**config.mk**
```make
export PLATFORM = ihp-sg13g2
export DESIGN_NAME = cache_arbiter
export DESIGN_NICKNAME = d
export VERILOG_FILES = /design/src/rtl/cache_arbiter.sv
export SDC_FILE = /design/constraint.sdc
export NUM_CORES = 1
export LEC_CHECK = 0
export BUFFER_PORTS_ARGS = -buffer_cell sg13g2_buf_4
export CAP_MARGIN = 40
export CELL_PAD_IN_SITES_DETAIL_PLACEMENT = 0
export CELL_PAD_IN_SITES_GLOBAL_PLACEMENT = 1
export CORE_AREA = 24 24 454 457
export DETAILED_ROUTE_END_ITERATION = 10
export DIE_AREA = 0 0 478 481
export PLACE_DENSITY_LB_ADDON = 0.08
export SLEW_MARGIN = 25
export SYNTH_ARGS = -nofsm -noshare
export SYNTH_HDL_FRONTEND = slang
export SYNTH_SLANG_ARGS = --single-unit
```
**constraint.sdc**
```tcl
create_clock -name clk -period 1.13 [get_ports clk]
set_clock_uncertainty 0.15 [all_clocks]
set_input_delay 0.113 -clock clk [delete_from_list [all_inputs] [get_ports clk]]
set_output_delay 0.113 -clock clk [all_outputs]
set_load 0.1 [all_outputs]
```
**src/rtl/cache_arbiter.sv**
```systemverilog
// cache_arbiter
//   Shares the single cacheline-adapter port between the I-cache (line fills only)
//   and the D-cache (fills and writebacks). Only one transaction is in flight at a
//   time. When both sides ask in the same cycle, the grant alternates, so neither
//   side can be starved.
//
//   state  | meaning
//   IDLE   | no transaction in flight; arbitrate the pending requests
//   I_BUSY | I-cache fill in flight on the adapter port
//   D_BUSY | D-cache fill or writeback in flight on the adapter port
//
// Ports
//   clk, rst                       clock; synchronous active-high reset
//   i_pmem_*                       I-cache side: read request, address, rdata, resp
//   d_pmem_*                       D-cache side: read/write request, address, wdata,
//                                  rdata, resp
//   pmem_*                         adapter side: read/write, address, wdata (all
//                                  latched at grant), rdata, resp
module cache_arbiter #(
  parameter int unsigned LINE_WIDTH = 256,
  parameter int unsigned ADDR_WIDTH = 32
) (
  input  logic                  clk,
  input  logic                  rst,
  input  logic                  i_pmem_read,
  input  logic [ADDR_WIDTH-1:0] i_pmem_address,
  output logic [LINE_WIDTH-1:0] i_pmem_rdata,
  output logic                  i_pmem_resp,
  input  logic                  d_pmem_read,
  input  logic                  d_pmem_write,
  input  logic [ADDR_WIDTH-1:0] d_pmem_address,
  input  logic [LINE_WIDTH-1:0] d_pmem_wdata,
  output logic [LINE_WIDTH-1:0] d_pmem_rdata,
  output logic                  d_pmem_resp,
  output logic                  pmem_read,
  output logic                  pmem_write,
  output logic [ADDR_WIDTH-1:0] pmem_address,
  output logic [LINE_WIDTH-1:0] pmem_wdata,
  input  logic [LINE_WIDTH-1:0] pmem_rdata,
  input  logic                  pmem_resp
);

  typedef enum logic [1:0] {
    IDLE   = 2'd0,
    I_BUSY = 2'd1,
    D_BUSY = 2'd2
  } state_e;

  localparam logic GRANT_I = 1'b0;
  localparam logic GRANT_D = 1'b1;

  state_e                state_q, state_d;
  logic                  last_grant_q, last_grant_d;
  logic [ADDR_WIDTH-1:0] addr_q, addr_d;
  logic [LINE_WIDTH-1:0] wdata_q, wdata_d;
  logic                  op_write_q, op_write_d;

  logic i_req;
  logic d_req;
  logic grant_i;

  // State register. last_grant resets to D so the first contended grant goes to I.
  always_ff @(posedge clk) begin
    if (rst) begin
      state_q      <= IDLE;
      last_grant_q <= GRANT_D;
      addr_q       <= '0;
      wdata_q      <= '0;
      op_write_q   <= 1'b0;
    end else begin
      state_q      <= state_d;
      last_grant_q <= last_grant_d;
      addr_q       <= addr_d;
      wdata_q      <= wdata_d;
      op_write_q   <= op_write_d;
    end
  end

  assign i_req   = i_pmem_read;
  assign d_req   = d_pmem_read | d_pmem_write;
  // I wins when it is alone, or when both ask and D had the previous grant.
  assign grant_i = i_req & (~d_req | (last_grant_q == GRANT_D));

  // Next-state and grant-time latching.
  always_comb begin
    state_d      = state_q;
    last_grant_d = last_grant_q;
    addr_d       = addr_q;
    wdata_d      = wdata_q;
    op_write_d   = op_write_q;
    case (state_q)
      IDLE: begin
        if (grant_i) begin
          state_d      = I_BUSY;
          last_grant_d = GRANT_I;
          addr_d       = i_pmem_address;
          op_write_d   = 1'b0;
        end else if (d_req) begin
          state_d      = D_BUSY;
          last_grant_d = GRANT_D;
          addr_d       = d_pmem_address;
          wdata_d      = d_pmem_wdata;
          // A simultaneous read+write is illegal; treat it as the writeback.
          op_write_d   = d_pmem_write;
        end
      end
      I_BUSY, D_BUSY: begin
        if (pmem_resp) begin
          state_d = IDLE;
        end
      end
      default: state_d = IDLE;
    endcase
  end

  // Outputs. Requester inputs are never looked at while busy, so the adapter sees
  // stable latched values for the whole transaction.
  always_comb begin
    pmem_read    = 1'b0;
    pmem_write   = 1'b0;
    i_pmem_resp  = 1'b0;
    d_pmem_resp  = 1'b0;
    pmem_address = addr_q;
    pmem_wdata   = wdata_q;
    i_pmem_rdata = pmem_rdata;
    d_pmem_rdata = pmem_rdata;
    if (state_q == I_BUSY || state_q == D_BUSY) begin
      pmem_read  = ~op_write_q;
      pmem_write = op_write_q;
    end
    if (state_q == I_BUSY) i_pmem_resp = pmem_resp;
    if (state_q == D_BUSY) d_pmem_resp = pmem_resp;
  end

endmodule

```
==> metrics.yaml, run 1 <==
outcome:
  status: "complete, but fails checks"
  violations: "setup timing"
detailed_routing:
  drt-initial-drc-count: 444
  vias: 14400
  ant_nets: 0
  wl_per_cell_microns: 42.8
  wirelength_microns: 120000
  drcViolationCount: 0
  vias_per_cell: 5.15
  firstDrtPassIters: 4
setup_path:
  worst_setup_path_start_kind: "flop"
  cp-end-kind: "flop"
  worstPathArrival_ns: 1.33
  critPathKind: "reg -> reg"
  worst-path-max-fanout: 8
  startpoint: "state_q[0]"
  required_ns: 1.14
  rr_startpoint: "state_q[0]"
synthesis:
  ys_seq_area_share_pct: 47.3
  synth_cells: 1876
  syn_area_sq_um: 30200
  ys_seq_elements: 292
  syn_avg_cell_area_sq_um: 16.1
  synth_warnings: 1
  ys_types: 26
floorplan:
  core_region_area_sq_um: 183000
  initial_utilization_pct: 16.5
  tap_cells: 0
  dieArea_sq_um: 230000
  chipWidth_microns: 478
  rows: 113
  die_h_microns: 481
  ios: 1386
timing:
  finalCritPeriodShare_pct: 117
  drv_fanout: 0
  slew_headroom_pct: 89.7
  finalMaxSlewViolations: 0
  hold_viol: 0
  worst_slack_ns: -0.188
  finalCriticalPeriod_ns: 1.32
  worst_pin_slew_ns: 0.257
  finalSetupViolCount: 293
  rsz0062_at_grt: "true"
  max_freq_mhz: 759
  hold_slack_ns: 0.0761
global_routing:
  antenna_found_initial: 0
  grt_first_pass_wirelength_microns: 160000
  grt_util_all_layers_pct: 6.55
  grt.overflow.total: 0
  grt_max_degree: 9
  grt_pass1_vias: 16900
min_path:
  hold_start: "pmem_rdata[151]"
  hp-class: "in -> out"
cells_and_area:
  layout_commonest_cell: "buf_4"
  antennaDiodeCount: 0
  final_cell_mix: "buf_4, nand2_2, dlygate4sd3_1, tiehi, dfrbpq_1"
  fin_util_pct: 27.1
  area_growth_pct: 64.7
  drive_above_1_share_pct: 51.7
  nets: 3373
  final_cells: 2793
  design_area_sq_um: 49800
place:
  pre_cts_ws_ns: -0.523
  gp_congestion: 0.586
  place_hpwl_microns: 102000
  placed_area_sq_um: 38900
  dp_cells: 2390
  numPortBuffers: 617
job:
  drv_cap: 0
clock_network:
  insertion_delay_ns: 0.29
  cts_buffer_depth: 3
  ctsHtreeMaxLevel: 3
  cts_buffers: 46
  cts_root_buffer: "buf_16"
  path_clk_slew_ns: 0.03
  cts.sinks: 292
  cts_tree: "built"
pwr:
  p_leak_uw: 8.87
  ir_drop_uv: 10700
  power_per_cell_area_nw_per_um2: 723
## layout make-up
| type | instances | area, sq um |
|---|---|---|
| Clock buffer | 49 | 2220 |
| Clock inverter | 1 | 10.9 |
| Fill cell | 12400 | 134000 |
| Inverter | 34 | 185 |
| Multi-Input combinational cell | 923 | 10200 |
| Sequential cell | 292 | 14300 |
| Tie cell | 292 | 2120 |
| Timing Repair Buffer | 1202 | 20700 |
## cells in the mapped netlist (all sizes together)
cell    instances  area share (%)
and3            1           0.042
o21ai           2           0.060
nand3           2           0.060
or2             3           0.090
and2            2           0.060
mux2            1           0.060
tiehi           1           0.024
nor2b           2           0.060
a221oi         64             3.1
a22oi           1           0.036
a21oi         259              12
nand2         547              16
nand2b         33            0.99
xor2            1           0.048
nor2            4            0.12
buf           626              20
nor3            1           0.030
inv            34            0.61
dfrbpq        292              47
## routing by layer
metal / wire length, microns / global-route usage, %
Metal4: 1670 / 0.308
Metal2: 53400 / 12.9
Metal5: 1270 / 0.242
Metal3: 63300 / 12.7
## stage by stage
step / TNS (ns) / power (uW)
3_3_place_gp: -49.70 / 24200
3_5_place_dp: -62.49 / 24200
5_1_grt: -74.79 / 37400
2_1_floorplan: 0 / 24500
4_1_cts: -57.77 / 36200
6_report: -37.45 / 36000
## report_power, final
part | total (uW) | internal, uW | switching [uW]
registers | 15500 | 15100 | 365
clock network | 9990 | 6320 | 3660
logic | 10500 | 4670 | 5830
## timing repair
action                                  4_1_cts  5_1_grt
hold buffers                                325        0
hold endpoints to repair                    291        0
setup buffers                                17       17
endpoints found under the setup margin      292      296
pin swaps                                   104       88
resized for setup                           237      109
## worst max-delay path, cell delays in order, from the launching register on
cell	delay (ns)
dfrbpq_2	0.18
nor2_2	0.10
buf_2	0.11
nand3_1	0.11
buf_8	0.13
buf_16	0.09
buf_8	0.08
buf_16	0.08
buf_16	0.07
nand2_2	0.03
a21oi_2	0.05
## sequential cells by signal, summed over array words and instances, names as in the netlist
signal,flops
last_grant_q,1
op_write_q,1
pmem_wdata,256
state_q,2
pmem_address,32
## cell families (layout without fill, tap and decap cells)
kind of cell	after synthesis	in the layout	synth area share (%)
compound gates	326	326	14.7
buf+inv	660	1286	20.9
flops	292	292	47.3
simple gates	595	595	17.0
mux	1	1	0.0600
other cells	1	292	0.0240
xor+xnor	1	1	0.0480
## final timing paths
kind | slack (ns) | to | cells past startpoint
setup / recovery | -0.19 | pmem_wdata[13] | 10
hold / removal | 0.08 | d_pmem_rdata[151] | 0
setup reg to reg | -0.19 | pmem_wdata[13] | 10
hold reg to reg | 0.14 | pmem_wdata[66] | 2
Note: power is estimated with default switching activity, not from simulation.
==> inputs of run 2 (changes only) <==
==> constraint.sdc (replaced) <==
create_clock -name clk -period 1.13 [get_ports clk]
set_clock_uncertainty 0.15 [all_clocks]
set_input_delay 0.0565 -clock clk [delete_from_list [all_inputs] [get_ports clk]]
set_output_delay 0.0565 -clock clk [all_outputs]
set_load 0.1 [all_outputs]
==> run 2 against run 1 <==
Against the previous run: the flow finishes with violations (hold timing, setup timing); maximum frequency is 4.2% higher; sequential share of layout area decreased by 4.5 points; via count up 15%; total power grew 14%; setup slack improved by 0.053 ns; non-clock buffer count up 447; final area increased by 19%; clock power hardly changed; critical path type is now in -> out.
==> metrics.yaml, run 2 (synthesized netlist as in run 1, its figures left out) <==
setup_path:
  worst_setup_path_start_kind: "primary input"
  critPathTopFamily: "buffers and inverters"
  worstPathArrival_ns: 1.06
  slowest_stage: "dlygate4sd3_1"
  worst-path-max-fanout: 2
  cp_num_buf_inv: 1
  cp-end-kind: "primary output"
  r2r_cells: 9
  path_cells: "dlygate4sd3_1"
  critPathKind: "in -> out"
  max_stage_delay_ns: 0.98
  cp.depth: 1
  required_ns: 0.92
global_routing:
  grt.overflow.total: 0
  grt_max_degree: 9
  grt_pass1_vias: 17400
  grt_first_pass_wirelength_microns: 178000
  antenna_found_initial: 2
  grt_util_all_layers_pct: 7.32
place:
  numPortBuffers: 617
  place_hpwl_microns: 103000
  gp_congestion: 0.593
  dp_cells: 2378
  pre_cts_ws_ns: -0.294
floorplan:
  dieArea_sq_um: 230000
  die_h_microns: 481
  initial_utilization_pct: 16.5
  ios: 1386
  chipWidth_microns: 478
  core_region_area_sq_um: 183000
  tap_cells: 0
  rows: 113
cells_and_area:
  multi_input_area_sq_um: 10800
  final_cell_mix: "buf_4, nand2_2, dlygate4sd3_1, tiehi, dfrbpq_1"
  layout_commonest_cell: "buf_4"
  area_growth_pct: 95.2
  seq_area_sq_um: 14300
  nets: 3820
  drive_above_1_share_pct: 54.8
  fillers: 11800
  largest_reg_flops: 256
  final_cells: 3241
pwr:
  ir_drop_uv: 14400
  power_per_cell_area_nw_per_um2: 693
  p_leak_uw: 8.48
clock_network:
  cts_tree: "built"
  cts_buffer_depth: 3
  cts.sinks: 292
  insertion_delay_ns: 0.28
  ctsHtreeMaxLevel: 3
  cts_root_buffer: "buf_16"
  cts_buffers: 46
detailed_routing:
  wl_metal2_microns: 72900
  vias_per_cell: 5.09
  drcViolationCount: 0
  dr_wl_metal3_microns: 76300
  wl_per_cell_microns: 47.2
  ant_nets: 0
  firstDrtPassIters: 4
  dr_wl_metal4_microns: 3120
  wirelength_microns: 153000
  vias: 16500
  drt-initial-drc-count: 717
timing:
  max_freq_mhz: 791
  finalCritPeriodShare_pct: 112
  drv_fanout: 0
  worst_pin_slew_ns: 0.939
  slew_headroom_pct: 62.5
  fin_setup_tns_ns: -27.58
  hold_viol: 26
  finalMaxSlewViolations: 0
  rsz0062_at_grt: "true"
  finalCriticalPeriod_ns: 1.26
  finalSetupViolCount: 371
  hold_slack_ns: -0.0277
  worst_slack_ns: -0.135
outcome:
  status: "complete, but fails checks"
  violations: "hold timing, setup timing"
min_path:
  hp-class: "in -> out"
  whs_path_depth: 0
job:
  drv_cap: 0
[run 2: layout make-up]
class | count | area share, %
Sequential cell | 292 | 24.3
Antenna cell | 1 | 0.00923
Tie cell | 292 | 3.59
Multi-Input combinational cell | 923 | 18.3
Inverter | 34 | 0.314
Clock inverter | 1 | 0.0185
Clock buffer | 49 | 3.77
Timing Repair Buffer | 1649 | 49.8
[run 2: worst paths after layout]
path              slack (ns)            start                to
setup reg to reg       -0.12       state_q[0]   pmem_wdata[192]
setup / recovery       -0.13   pmem_rdata[76]  i_pmem_rdata[76]
hold / removal         -0.03   pmem_rdata[37]  i_pmem_rdata[37]
hold reg to reg         0.14  pmem_wdata[255]   pmem_wdata[255]
[run 2: timing repair]
item                                   CTS  global route
setup buffers                           43            21
gates resized for setup                371           409
endpoints found under the hold margin  755           115
hold buffers                           493            75
setup endpoints to repair              273           496
pin swaps                              267           181
[run 2: power by group]
group	total, uW	switching (uW)	internal [uW]
logic	15400	9510	5880
registers	15500	402	15100
clock network	9990	3660	6320
total	40900	13600	27300
[run 2: metrics by stage]
| stage | total power, uW | cell area [sq um] | util [%] |
|---|---|---|---|
| after floorplan | 24500 | 32300 | - |
| after global placement | 23900 | 38300 | 20.9 |
| after detailed placement | 23900 | 38300 | 20.9 |
| after CTS | 39300 | 52100 | 28.4 |
| after global routing | 42300 | 59000 | 32.2 |
| final | 40900 | 59000 | 32.2 |
[run 2: routing by layer]
layer	global-route usage, %	part of all wire (%)	up-vias
Metal1	-	-	8224
Metal3	13.8	50	238
Metal4	0.161	2.0	47
Metal2	14.9	48	7991
Metal5	0.440	0.55	-
